### src/rtl/hazard_ctrl_if.sv
// Hazard-controller bundle: ID/EX hazard inputs, the pipeline write-enables and flushes,
// and the performance counters. The pipeline side is the master and the controller is the slave.
interface hazard_ctrl_if #(
  parameter int unsigned CNT_W = 32
);
  logic [4:0]       rs_ID;
  logic [4:0]       rt_ID;
  logic             use_rs_ID;
  logic             use_rt_ID;
  logic             jump_ID;
  logic             MemRead_EX;
  logic             RegWrite_EX;
  logic [4:0]       WriteReg_EX;
  logic             branch_taken_EX;
  logic             cnt_clear;
  logic             PC_write;
  logic             IF_ID_write;
  logic             IF_ID_flush;
  logic             ID_EX_flush;
  logic             stall_active;
  logic [CNT_W-1:0] stall_cnt;
  logic [CNT_W-1:0] flush_cnt;

  modport master (
    output rs_ID, rt_ID, use_rs_ID, use_rt_ID, jump_ID, MemRead_EX, RegWrite_EX,
           WriteReg_EX, branch_taken_EX, cnt_clear,
    input  PC_write, IF_ID_write, IF_ID_flush, ID_EX_flush, stall_active, stall_cnt, flush_cnt
  );

  modport slave (
    input  rs_ID, rt_ID, use_rs_ID, use_rt_ID, jump_ID, MemRead_EX, RegWrite_EX,
           WriteReg_EX, branch_taken_EX, cnt_clear,
    output PC_write, IF_ID_write, IF_ID_flush, ID_EX_flush, stall_active, stall_cnt, flush_cnt
  );
endinterface

### src/rtl/hazard_ctrl.sv
// Load-use stall and branch/jump squash control for the 5-stage pipeline,
// with saturating stall/flush event counters.
module hazard_ctrl #(
  parameter int unsigned LOAD_STALL_CYCLES = 1,
  parameter int unsigned CNT_W             = 32
) (
  input logic          clk,
  input logic          reset,
  hazard_ctrl_if.slave hz
);
  localparam logic [0:0]       IDLE        = 1'b0;
  localparam logic [0:0]       STALL       = 1'b1;
  localparam logic [2:0]       REMAIN_INIT = 3'(LOAD_STALL_CYCLES - 1);
  localparam bit               MULTI_STALL = (LOAD_STALL_CYCLES > 1);
  localparam logic [CNT_W-1:0] CNT_MAX     = {CNT_W{1'b1}};
  localparam logic [CNT_W-1:0] CNT_ONE     = {{(CNT_W-1){1'b0}}, 1'b1};

  logic [0:0]       state_q, state_d;
  logic [2:0]       remain_q, remain_d;
  logic [CNT_W-1:0] stall_cnt_q, stall_cnt_d;
  logic [CNT_W-1:0] flush_cnt_q, flush_cnt_d;
  logic             lu_s;
  logic             pc_write_s;
  logic             if_id_write_s;
  logic             if_id_flush_s;
  logic             id_ex_flush_s;

  // Load-use hazard: a load in EX writes a register the ID instruction reads (r0 never counts).
  assign lu_s = hz.MemRead_EX & hz.RegWrite_EX & (hz.WriteReg_EX != 5'd0) &
                ((hz.use_rs_ID & (hz.rs_ID == hz.WriteReg_EX)) |
                 (hz.use_rt_ID & (hz.rt_ID == hz.WriteReg_EX)));

  // Control outputs and FSM next state; priority is branch > stall/load-use > jump.
  always_comb begin
    pc_write_s    = 1'b1;
    if_id_write_s = 1'b1;
    if_id_flush_s = 1'b0;
    id_ex_flush_s = 1'b0;
    state_d       = state_q;
    remain_d      = remain_q;
    if (hz.branch_taken_EX) begin
      if_id_flush_s = 1'b1;
      id_ex_flush_s = 1'b1;
      state_d       = IDLE;
      remain_d      = 3'd0;
    end else if (state_q == STALL) begin
      pc_write_s    = 1'b0;
      if_id_write_s = 1'b0;
      id_ex_flush_s = 1'b1;
      if (remain_q <= 3'd1) begin
        state_d  = IDLE;
        remain_d = 3'd0;
      end else begin
        remain_d = remain_q - 3'd1;
      end
    end else if (lu_s) begin
      pc_write_s    = 1'b0;
      if_id_write_s = 1'b0;
      id_ex_flush_s = 1'b1;
      if (MULTI_STALL) begin
        state_d  = STALL;
        remain_d = REMAIN_INIT;
      end else begin
        state_d  = IDLE;
        remain_d = 3'd0;
      end
    end else if (hz.jump_ID) begin
      if_id_flush_s = 1'b1;
    end else begin
      if_id_flush_s = 1'b0;
    end
  end

  // Saturating event counters; a clear beats an increment.
  always_comb begin
    stall_cnt_d = stall_cnt_q;
    flush_cnt_d = flush_cnt_q;
    if (hz.cnt_clear) begin
      stall_cnt_d = '0;
      flush_cnt_d = '0;
    end else begin
      if (!pc_write_s && (stall_cnt_q != CNT_MAX)) begin
        stall_cnt_d = stall_cnt_q + CNT_ONE;
      end else begin
        stall_cnt_d = stall_cnt_q;
      end
      if (if_id_flush_s && (flush_cnt_q != CNT_MAX)) begin
        flush_cnt_d = flush_cnt_q + CNT_ONE;
      end else begin
        flush_cnt_d = flush_cnt_q;
      end
    end
  end

  // State and counter registers with synchronous active-low reset.
  always_ff @(posedge clk) begin
    if (!reset) begin
      state_q     <= IDLE;
      remain_q    <= 3'd0;
      stall_cnt_q <= '0;
      flush_cnt_q <= '0;
    end else begin
      state_q     <= state_d;
      remain_q    <= remain_d;
      stall_cnt_q <= stall_cnt_d;
      flush_cnt_q <= flush_cnt_d;
    end
  end

  assign hz.PC_write     = pc_write_s;
  assign hz.IF_ID_write  = if_id_write_s;
  assign hz.IF_ID_flush  = if_id_flush_s;
  assign hz.ID_EX_flush  = id_ex_flush_s;
  assign hz.stall_active = (state_q == STALL);
  assign hz.stall_cnt    = stall_cnt_q;
  assign hz.flush_cnt    = flush_cnt_q;
endmodule

### src/flat_wrapper.sv
// flat-port wrapper written by rule: the top's interface ports become plain ports
module hazard_ctrl_flat 
#(
  parameter int unsigned LOAD_STALL_CYCLES = 1,
  parameter int unsigned CNT_W             = 32
)
  (clk, reset, hz_rs_ID, hz_rt_ID, hz_use_rs_ID, hz_use_rt_ID, hz_jump_ID, hz_MemRead_EX, hz_RegWrite_EX, hz_WriteReg_EX, hz_branch_taken_EX, hz_cnt_clear, hz_PC_write, hz_IF_ID_write, hz_IF_ID_flush, hz_ID_EX_flush, hz_stall_active, hz_stall_cnt, hz_flush_cnt);
  hazard_ctrl_if #(.CNT_W(CNT_W)) hz_i ();
  input logic clk;
  input logic reset;
  input wire logic [$bits(hz_i.rs_ID)-1:0] hz_rs_ID;
  input wire logic [$bits(hz_i.rt_ID)-1:0] hz_rt_ID;
  input wire logic [$bits(hz_i.use_rs_ID)-1:0] hz_use_rs_ID;
  input wire logic [$bits(hz_i.use_rt_ID)-1:0] hz_use_rt_ID;
  input wire logic [$bits(hz_i.jump_ID)-1:0] hz_jump_ID;
  input wire logic [$bits(hz_i.MemRead_EX)-1:0] hz_MemRead_EX;
  input wire logic [$bits(hz_i.RegWrite_EX)-1:0] hz_RegWrite_EX;
  input wire logic [$bits(hz_i.WriteReg_EX)-1:0] hz_WriteReg_EX;
  input wire logic [$bits(hz_i.branch_taken_EX)-1:0] hz_branch_taken_EX;
  input wire logic [$bits(hz_i.cnt_clear)-1:0] hz_cnt_clear;
  output wire logic [$bits(hz_i.PC_write)-1:0] hz_PC_write;
  output wire logic [$bits(hz_i.IF_ID_write)-1:0] hz_IF_ID_write;
  output wire logic [$bits(hz_i.IF_ID_flush)-1:0] hz_IF_ID_flush;
  output wire logic [$bits(hz_i.ID_EX_flush)-1:0] hz_ID_EX_flush;
  output wire logic [$bits(hz_i.stall_active)-1:0] hz_stall_active;
  output wire logic [$bits(hz_i.stall_cnt)-1:0] hz_stall_cnt;
  output wire logic [$bits(hz_i.flush_cnt)-1:0] hz_flush_cnt;
  assign hz_i.rs_ID = hz_rs_ID;
  assign hz_i.rt_ID = hz_rt_ID;
  assign hz_i.use_rs_ID = hz_use_rs_ID;
  assign hz_i.use_rt_ID = hz_use_rt_ID;
  assign hz_i.jump_ID = hz_jump_ID;
  assign hz_i.MemRead_EX = hz_MemRead_EX;
  assign hz_i.RegWrite_EX = hz_RegWrite_EX;
  assign hz_i.WriteReg_EX = hz_WriteReg_EX;
  assign hz_i.branch_taken_EX = hz_branch_taken_EX;
  assign hz_i.cnt_clear = hz_cnt_clear;
  assign hz_PC_write = hz_i.PC_write;
  assign hz_IF_ID_write = hz_i.IF_ID_write;
  assign hz_IF_ID_flush = hz_i.IF_ID_flush;
  assign hz_ID_EX_flush = hz_i.ID_EX_flush;
  assign hz_stall_active = hz_i.stall_active;
  assign hz_stall_cnt = hz_i.stall_cnt;
  assign hz_flush_cnt = hz_i.flush_cnt;
  hazard_ctrl #(.LOAD_STALL_CYCLES(LOAD_STALL_CYCLES), .CNT_W(CNT_W)) u_core (.clk(clk), .reset(reset), .hz(hz_i));
endmodule
### config.mk
export PLATFORM = ihp-sg13g2
export DESIGN_NAME = hazard_ctrl_flat
export DESIGN_NICKNAME = d
export VERILOG_FILES = /design/src/rtl/hazard_ctrl_if.sv /design/src/rtl/hazard_ctrl.sv /design/src/flat_wrapper.sv
export SDC_FILE = /design/constraint.sdc
export NUM_CORES = 1
export LEC_CHECK = 0
export BUFFER_PORTS_ARGS = -buffer_cell sg13g2_buf_2
export CORE_MARGIN = 25
export CORE_UTILIZATION = 30
export DETAILED_ROUTE_END_ITERATION = 6
export GPL_ROUTABILITY_DRIVEN = 0
export PLACE_DENSITY = 0.47
export SKIP_CTS_REPAIR_TIMING = 1
export SYNTH_ARGS = -nofsm -noshare
export SYNTH_HDL_FRONTEND = slang
export SYNTH_SLANG_ARGS = --single-unit
export TNS_END_PERCENT = 100
### constraint.sdc
create_clock -name clk -period 4.4 [get_ports clk]
set_clock_uncertainty 0.2 [all_clocks]
set_input_delay 0.88 -clock clk [delete_from_list [all_inputs] [get_ports clk]]
set_output_delay 0.88 -clock clk [all_outputs]
set_load 0.03 [all_outputs]
==> results_dict.tcl, run 1 <==
set metrics [dict create \
    final_area_mm2 0.009422 \
    cp_max_fo 7 \
    setup_tns_ps 0 \
    netlist_area_mm2 0.007584 \
    metal4_usage_pct 0 \
    reg2reg_depth 8 \
    grt_max_degree 17 \
    num_antenna_cells 0 \
    overflow 0 \
    layout_worst_path_cycle_share_pct 74.18 \
    avgSynthCellArea_um2 15.90 \
    wl_mm 16.73 \
    dr.pass1.iters 4 \
    top_usage_layer "Metal2" \
    cp-startpoint "hz_WriteReg_EX[2]" \
    synthCells 477 \
    grt_pass1_wl_mm 25.99 \
    cts-htree-levels 4 \
    post-route-drc-count 0 \
    fmax_mhz 306.4 \
    io_buffers 92 \
    nWellTaps 0 \
    timing.rr.start "u_core.hz.flush_cnt[1]" \
    die_w_um 209 \
    grt_pass1_vias 3796 \
    hold_violations 0 \
    die_h_um 209 \
    place_area_mm2 0.008608 \
    final_layout_size_suffix_gt1_share_pct 18.07 \
    cts.reportedPaths.clkPinSlew_ps 30 \
    fin_nets 667 \
    die_area_mm2 0.04368 \
    start_util_pct 30.89 \
    std_cell_rows 41 \
    slew_violations 0 \
    clk_latency_ps 300 \
    pin_count 93 \
    wl_per_cell_um 25.62 \
    worstPathRequired_ps 3320 \
    worst_pin_slew_ps 440.9 \
    metal2_usage_pct 13.28 \
    end_kind "output pin" \
    timing.slew.headroom_pct 82.41 \
    start_kind "primary input" \
    cts_buffer_depth 2 \
    grt_use_total_pct 5.174 \
    ys_warn_count 1 \
    worstSetupPathType "in2out" \
    antenna_left 0 \
    worst_ir_drop_vdd_uv 1658 \
    hold_ws_ps 103.9 \
    drv_fanout 1 \
    cellPowerDensity_mw_per_mm2 177.8 \
    core-area_mm2 0.02455 \
    ys_ff_latch 68 \
    drtIter0Drc 189 \
    endpoint "hz_ID_EX_flush" \
    timing.final.ws_setup_ps 1136 \
    cts_buffers 17 \
    outcome "complete, but fails checks" \
    dpl_worst_slack_ps 1154 \
    finalCriticalPeriod_ps 3264 \
    arrival_ps 2180 \
    antenna_found_initial 0 \
    p_leak_nw 985.2 \
    failed_checks "fanout limit" \
    drv_cap 0 \
    worstReg2RegEnd "u_core.hz.flush_cnt[1]" \
    regToRegSetupSlack_ps 2080 \
    via_per_inst 5.744 \
    hpwl_mm 13.25 \
    dr_total_vias 3751 \
    cts_sinks 68 \
    cts-root-buf "buf_8" \
    syn_to_final_growth_pct 24.23 \
    ys_types 35 \
    min_path_type "reg2reg" \
    fin_util_pct 38.38 \
    grtUsagemetal3_pct 7.972 \
    rsz0062_at_grt "no" \
    ys_seq_area_share_pct 43.92 \
    cts_tree "built" \
    setup_violations 0 \
]
-- sequential cells by signal (all words and copies together) (netlist names) --
signal	count
u_core.hz.stall_active	1
u_core.remain_q	3
u_core.hz.flush_cnt	32
u_core.hz.stall_cnt	32
-- logic make-up after synthesis --
kind of cell	Yosys count	synth area share (%)
multiplexers	9	2.153
other	1	0.09569
XOR/XNOR	13	2.488
flip-flops	68	43.92
buffers and inverters	65	8.325
AO/OA/AOI/OAI	117	14.71
AND/OR/NAND/NOR	204	28.30
-- final cells by class --
cell class | count | area [µm²]
Tie cell | 68 | 493.5
Sequential cell | 68 | 3331
Clock buffer | 17 | 749.3
Clock inverter | 12 | 65.32
Timing Repair Buffer | 117 | 1016
Multi-Input combinational cell | 343 | 3614
Inverter | 28 | 152.4
Fill cell | 1597 | 15130
-- power by group --
| part | total (mW) | switching, mW | internal, mW |
|---|---|---|---|
| clock network | 0.789 | 0.236 | 0.552 |
| registers | 0.839 | 0.000852 | 0.838 |
| logic | 0.0475 | 0.0313 | 0.0162 |
-- placed cells by master (no fill, tap or decap), types with 2 or more instances in the layout --
| cell | n |
|---|---|
| or4_1 | 5 |
| nor4_2 | 3 |
| a21o_1 | 10 |
| and3_1 | 9 |
| o21ai_1 | 49 |
| nor2b_1 | 2 |
| nor3_1 | 9 |
| xnor2_1 | 5 |
| or2_1 | 4 |
| nor3_2 | 2 |
| nand2_1 | 21 |
| or3_2 | 2 |
| and4_1 | 10 |
| a221oi_1 | 3 |
| inv_1 | 40 |
| tiehi | 68 |
| nand3b_1 | 4 |
| nand3_1 | 34 |
| xor2_1 | 8 |
| and2_1 | 18 |
| nand2b_1 | 3 |
| dfrbpq_1 | 68 |
| nor4_1 | 5 |
| mux2_1 | 9 |
| nand4_1 | 17 |
| buf_1 | 25 |
| buf_2 | 92 |
| buf_16 | 16 |
| or3_1 | 36 |
| nor2_1 | 18 |
| a21oi_1 | 54 |
-- worst max-delay path, stage by stage --
cell,delay [ps]
buf_2,70
xor2_1,100
nor4_1,280
a22oi_1,210
o21ai_1,350
or2_1,150
buf_2,130
-- per-layer routing --
metal	wire length, µm	vias to the layer above	share of wire (%)
Metal3	7138	41	43
Metal4	224	0	1.3
Metal1	-	2033	-
Metal2	9364	1677	56
Metal5	0	-	0
-- synthesized netlist by cell type, drive strengths merged --
master   n  area share (%)
nand3   34             4.1
or4      5            0.96
nor2    19             1.9
xor2     8             1.5
inv     28             2.0
nor2b    2            0.24
buf     37             6.3
and3     9             1.5
a21o    10             1.7
xnor2    5            0.96
o21ai   49             5.9
mux2     9             2.2
and4    10             1.9
nand2b   3            0.36
or3     38             6.4
nor3    11             1.5
dfrbpq  68              44
and2    18             2.2
or2      5            0.62
a21oi   54             6.5
tiehi    1           0.096
nand3b   4            0.67
nand4   17             2.4
a22oi    1            0.14
nor4     8             1.6
nand2   21             2.0
a221oi   3            0.57
-- per-stage QoR --
stage	instances	total power, mW
floorplan	544	0.8796
global placement	624	0.8928
detailed placement	624	0.8936
CTS	653	1.698
global route	653	1.730
finish	653	1.675
-- how the worst min path moves through the flow --
stage	start	endpoint	slack [ps]	cells after the start
after floorplan	u_core.remain_q[2]	u_core.remain_q[2]	70	2
after global placement	u_core.remain_q[2]	u_core.remain_q[2]	90	2
after detailed placement	u_core.remain_q[2]	u_core.remain_q[2]	90	2
after CTS	u_core.remain_q[2]	u_core.remain_q[2]	100	2
after global routing	u_core.remain_q[2]	u_core.remain_q[2]	120	2
final	u_core.remain_q[2]	u_core.remain_q[2]	100	2
No activity file was read; power rests on OpenSTA's default activity.
==> inputs of run 2 (changes only) <==
--- a/config.mk
+++ b/config.mk
@@ -10,7 +10,7 @@
 export CORE_UTILIZATION = 30
 export DETAILED_ROUTE_END_ITERATION = 6
 export GPL_ROUTABILITY_DRIVEN = 0
-export PLACE_DENSITY = 0.47
+export PLACE_DENSITY = 0.48
 export SKIP_CTS_REPAIR_TIMING = 1
 export SYNTH_ARGS = -nofsm -noshare
 export SYNTH_HDL_FRONTEND = slang
==> constraint.sdc (replaced) <==
create_clock -name clk -period 2.7 [get_ports clk]
set_clock_uncertainty 0.2 [all_clocks]
set_input_delay 0.54 -clock clk [delete_from_list [all_inputs] [get_ports clk]]
set_output_delay 0.54 -clock clk [all_outputs]
set_load 0.03 [all_outputs]
==> results_dict.tcl, run 2 (synthesis gave the netlist of run 1 again) <==
set metrics [dict create \
    layoutNonFillerInstCount 660 \
    wl_mm 16.87 \
    place_inst 631 \
    path_cells "buf_2 > xor2_1 > nor4_1 > buf_1 > a221oi_1 > nor2_1 > inv_1 > buf_2" \
    fin_nets 674 \
    cp_slowest_cell "nor4_1" \
    die_h_um 209 \
    io_buffers 92 \
    die_w_um 209 \
    p_leak_nw 983.6 \
    grt_max_degree 17 \
    antenna_found_initial 0 \
    setup_violations 0 \
    timing.rr.start "u_core.hz.flush_cnt[12]" \
    post-route-drc-count 0 \
    worst_path_largest_cell_delay_ps 280 \
    dr_total_vias 3816 \
    failed_checks "fanout limit" \
    drv_cap 0 \
    clk_latency_ps 300 \
    slew_violations 0 \
    outcome "complete, but fails checks" \
    hpwl_mm 13.42 \
    die_area_mm2 0.04368 \
    crit_family "buffers and inverters" \
    antenna_left 0 \
    top_usage_layer "Metal2" \
    wl_per_cell_um 25.56 \
    cts_buffer_depth 2 \
    grtUsagemetal3_pct 7.864 \
    setup_tns_ps 0 \
    end_kind "output pin" \
    std_cell_rows 41 \
    num_antenna_cells 0 \
    regArea_mm2 0.003331 \
    cp-startpoint "hz_WriteReg_EX[2]" \
    timing.slew.headroom_pct 82.35 \
    metal4_usage_pct 0 \
    arrival_ps 1630 \
    fmax_mhz 422.3 \
    cp_max_fo 4 \
    drv_fanout 1 \
    syn_to_final_growth_pct 24.90 \
    layout_worst_path_cycle_share_pct 87.71 \
    cts-htree-levels 4 \
    endpoint "hz_IF_ID_flush" \
    cpMostUsedCell "buf_2" \
    drtIter0Drc 204 \
    grt_use_total_pct 5.226 \
    cellPowerDensity_mw_per_mm2 288.3 \
    via_per_inst 5.782 \
    cp_num_cells 8 \
    reg2reg_depth 8 \
    worstPathRequired_ps 1960 \
    worst_pin_slew_ps 442.6 \
    regToRegSetupSlack_ps 700 \
    rsz0062_at_grt "no" \
    min_path_type "reg2reg" \
    dr.pass1.iters 4 \
    multi_input_area_mm2 0.003614 \
    path_buf_inv 4 \
    grt_pass1_vias 3820 \
    pin_count 93 \
    worst_ir_drop_vdd_uv 5310 \
    grt_pass1_wl_mm 25.97 \
    cts_buffers 17 \
    core-area_mm2 0.02455 \
    wl_metal4_um 103 \
    overflow 0 \
    worstSetupPathType "in2out" \
    finalCriticalPeriod_ps 2368 \
    start_kind "primary input" \
    cts-root-buf "buf_8" \
    final_common_cell "buf_2" \
    dr_wl_metal3_mm 7.024 \
    metal2_length_mm 9.742 \
    metal2_usage_pct 13.66 \
    cts_tree "built" \
    cts_sinks 68 \
    worstReg2RegEnd "u_core.hz.flush_cnt[10]" \
    cts.reportedPaths.clkPinSlew_ps 30 \
    hold_violations 0 \
    nWellTaps 0 \
    final_layout_size_suffix_gt1_share_pct 17.88 \
    start_util_pct 30.89 \
    final_cell_mix "buf_2 (92), dfrbpq_1 (68), tiehi (68)" \
    fill_cells 1577 \
]
run 2: worst register-to-register path, stage delays in order (launching register included):
cell	delay [ps]
dfrbpq_1	230
and3_1	240
nand4_1	300
or3_1	280
o21ai_1	70
buf_1	170
buf_1	190
or3_1	130
a21oi_1	70
run 2: through the flow:
| step | utilization (%) | power, mW | hold WS, ps | instance area, µm² | worst slack (ps) |
|---|---|---|---|---|---|
| 2_1_floorplan | - | 1.433 | 71.13 | 8070 | 364.1 |
| 3_3_place_gp | 35.27 | 1.457 | 86.57 | 8658 | 285.9 |
| 3_5_place_dp | 35.27 | 1.458 | 104.4 | 8658 | 292.2 |
| 4_1_cts | 38.59 | 2.760 | 111.9 | 9473 | 286.8 |
| 5_1_grt | 38.59 | 2.819 | 133.0 | 9473 | 157.1 |
| 6_report | 38.59 | 2.731 | 106.8 | 9473 | 331.9 |
run 2: layout make-up:
type / count / share of cell area, %
Multi-Input combinational cell: 343 / 38.15
Sequential cell: 68 / 35.17
Timing Repair Buffer: 124 / 11.26
Clock buffer: 17 / 7.910
Tie cell: 68 / 5.210
Inverter: 28 / 1.609
Clock inverter: 12 / 0.6895
run 2: worst min-delay path by stage:
stage / from / end / cells after the start
after floorplan: u_core.remain_q[2] / u_core.remain_q[2] / 2
after global placement: u_core.hz.flush_cnt[22] / u_core.hz.flush_cnt[22] / 2
after detailed placement: u_core.hz.flush_cnt[22] / u_core.hz.flush_cnt[22] / 2
after CTS: u_core.hz.flush_cnt[22] / u_core.hz.flush_cnt[22] / 2
after global routing: u_core.remain_q[2] / u_core.remain_q[2] / 2
final: u_core.remain_q[2] / u_core.remain_q[2] / 2
run 2: power by group:
group	switching, mW	internal, mW
clock network	0.384	0.900
logic	0.0524	0.0272
registers	0.00142	1.37
run 2: routing by layer:
metal / vias up / share of wire (%)
Metal3: 36 / 42
Metal5: - / 0
Metal1: 2046 / -
Metal2: 1734 / 58
Metal4: 0 / 0.61
==> inputs of run 3 (changes only) <==
--- a/config.mk
+++ b/config.mk
@@ -5,12 +5,12 @@
 export SDC_FILE = /design/constraint.sdc
 export NUM_CORES = 1
 export LEC_CHECK = 0
+export ABC_AREA = 1
 export BUFFER_PORTS_ARGS = -buffer_cell sg13g2_buf_2
 export CORE_MARGIN = 25
 export CORE_UTILIZATION = 30
 export DETAILED_ROUTE_END_ITERATION = 6
 export GPL_ROUTABILITY_DRIVEN = 0
-export PLACE_DENSITY = 0.48
 export SKIP_CTS_REPAIR_TIMING = 1
 export SYNTH_ARGS = -nofsm -noshare
 export SYNTH_HDL_FRONTEND = slang
==> constraint.sdc (replaced) <==
create_clock -name clk -period 2.7 [get_ports clk]
set_clock_uncertainty 0.2 [all_clocks]
set_input_delay 0.54 -clock clk [delete_from_list [all_inputs] [get_ports clk]]
set_output_delay 0.54 -clock clk [all_outputs]
set_load 0.01 [all_outputs]
==> results_dict.tcl, run 3 <==
set metrics [dict create \
    metal2_usage_pct 13.16 \
    std_cell_rows 39 \
    fin_util_pct 42.64 \
    fill_cells 1383 \
    cts-root-buf "buf_8" \
    hold_start "u_core.remain_q[2]" \
    synthCells 457 \
    cp-startpoint "u_core.hz.stall_cnt[2]" \
    cts.reportedPaths.clkPinSlew_ps 30 \
    yosys_most_used_dff "dfrbpq_1" \
    antenna_found_initial 0 \
    cts_tree "built" \
    end_kind "register" \
    drv_cap 0 \
    dr.pass1.iters 4 \
    layoutNonFillerInstCount 683 \
    num_antenna_cells 0 \
    min_path_type "reg2reg" \
    core-area_mm2 0.02187 \
    wl_mm 14.87 \
    syn_to_final_growth_pct 39.72 \
    ys_warn_count 1 \
    cts_sinks 68 \
    hold_violations 0 \
    worst_path_largest_cell_delay_ps 200 \
    clk_latency_ps 290 \
    die_h_um 199.1 \
    metal4_usage_pct 0.1127 \
    top_usage_layer "Metal2" \
    ys_ff_latch 68 \
    grt_pass1_wl_mm 22.84 \
    grt_use_total_pct 5.131 \
    overflow 0 \
    final_cell_mix "buf_2 (96), nor2_1 (69), tiehi (68)" \
    ys_top_cells_by_area "dfrbpq_1 (50%), nor2_1 (7.8%), nand2_1 (6.7%), inv_1 (4.2%), nor3_1 (4.1%)" \
    post-route-drc-count 0 \
    drv_fanout 1 \
    rsz0062_at_grt "yes" \
    failed_checks "fanout limit" \
    pin_count 93 \
    place_inst 640 \
    final_layout_size_suffix_gt1_share_pct 26.21 \
    die_w_um 199.1 \
    crit_family "simple AND/OR/NAND/NOR gates" \
    path_buf_inv 6 \
    layout_worst_path_cycle_share_pct 94.09 \
    timing.final.ws_setup_ps 159.5 \
    via_per_inst 5.086 \
    path_cells "inv_4 > nor3_2 > nand4_1 > buf_2 > nor3_2 > nand4_1 > nor3_2 > nand4_1 > buf_2 > nor3_2 > nand4_1 > nor3_2 > nand3_1 > nor3_2 > nand3_1 > buf_4 > buf_4 > buf_1 > a21oi_1 > nor2_1" \
    nWellTaps 0 \
    grt_max_degree 17 \
    cpMostUsedCell "nor3_2" \
    hpwl_mm 11.68 \
    worst_ir_drop_vdd_uv 5396 \
    arrival_ps 2520 \
    worstSetupPathType "reg2reg" \
    start_kind "register" \
    io_buffers 92 \
    synth_most_common_cell "nor2_1" \
    worst_pin_slew_ps 247.8 \
    cp_slowest_cell "dfrbpq_2" \
    cellPowerDensity_mw_per_mm2 290.7 \
    ys_types 28 \
    die_area_mm2 0.03966 \
    timing.slew.headroom_pct 90.12 \
    timing.rr.start "u_core.hz.stall_cnt[2]" \
    outcome "complete, but fails checks" \
    yosys.area.top_type_share_pct 49.92 \
    start_util_pct 30.52 \
    worstPathRequired_ps 2670 \
    fmax_mhz 393.6 \
    grtUsagemetal3_pct 7.847 \
    yosys.area.top_type "dfrbpq_1" \
    setup_tns_ps 0 \
    drtIter0Drc 210 \
    grt_pass1_vias 3530 \
    finalCriticalPeriod_ps 2541 \
    fin_nets 697 \
    dpl_worst_slack_ps -68.04 \
    antenna_left 0 \
    setup_violations 0 \
    synth.top_cells.by_count "nor2_1 (72), dfrbpq_1 (68), nand2_1 (62), inv_1 (52), nor3_1 (30)" \
    cp_max_fo 8 \
    p_leak_nw 827.5 \
    netlist_area_mm2 0.006673 \
    cts_buffers 17 \
    dr_total_vias 3474 \
    ys_seq_area_share_pct 49.92 \
    wl_per_cell_um 21.77 \
    cts-htree-levels 4 \
    final_common_cell "buf_2" \
    cts_buffer_depth 2 \
    slew_violations 0 \
    avgSynthCellArea_um2 14.60 \
]
run 3: changes by cell type in the layout (fill, tap and decap cells not counted), sizes merged, moves of 14 or more:
cell | previous run | this run
a21oi | 54 | 37
buf | 141 | 162
inv | 40 | 65
nand2 | 21 | 69
nor2 | 19 | 73
nor2b | 2 | 16
nor3 | 11 | 37
o21ai | 49 | 15
or3 | 38 | 0
run 3: cell type report:
| cell class | instances | area [µm²] | area share, % |
|---|---|---|---|
| flip-flops and latches | 68 | 3348 | 35.90 |
| multi-input cells | 320 | 2997 | 32.15 |
| repair buffers | 145 | 1375 | 14.75 |
| clock buffers | 17 | 749.3 | 8.037 |
| tie cells | 68 | 493.5 | 5.293 |
| inverters | 53 | 295.7 | 3.172 |
| clock inverters | 12 | 65.32 | 0.7005 |
run 3: path summary, 6_finish.rpt:
check / slack (ps) / to / cells after the start
setup / recovery: 160 / u_core.hz.stall_cnt[25] / 20
setup reg to reg: 160 / u_core.hz.stall_cnt[25] / 20
hold reg to reg: 80 / u_core.remain_q[2] / 2
hold / removal: 80 / u_core.remain_q[2] / 2
run 3: stage by stage:
step	hold slack [ps]	total power, mW	cell area, µm²
floorplan	54.97	1.415	7161
global placement	68.63	1.444	8197
detailed placement	75.84	1.444	8197
CTS	84.17	2.743	9012
global route	107.2	2.798	9324
finish	78.57	2.711	9324
run 3: logic make-up after synthesis:
| kind of cell | share of synthesized area [%] |
|---|---|
| simple gates | 31.87 |
| flops | 49.92 |
| buf+inv | 6.498 |
| compound gates | 8.346 |
| xor+xnor | 3.263 |
| other cells | 0.1088 |
run 3: per-layer routing:
| metal | wire length [µm] | share of wire (%) |
|---|---|---|
| Metal4 | 345 | 2.3 |
| Metal3 | 6093 | 41 |
| Metal5 | 0 | 0 |
| Metal2 | 8433 | 57 |
run 3: worst min-delay path: stages (launching register included):
cell	delay [ps]
dfrbpq_1	170
nand2_1	40
a21oi_1	30
run 3: report_power, final:
part / switching (mW) / internal, mW
Clock: 0.375 / 0.898
Combinational: 0.0437 / 0.0245
Sequential: 0.00115 / 1.37
Total: 0.420 / 2.29
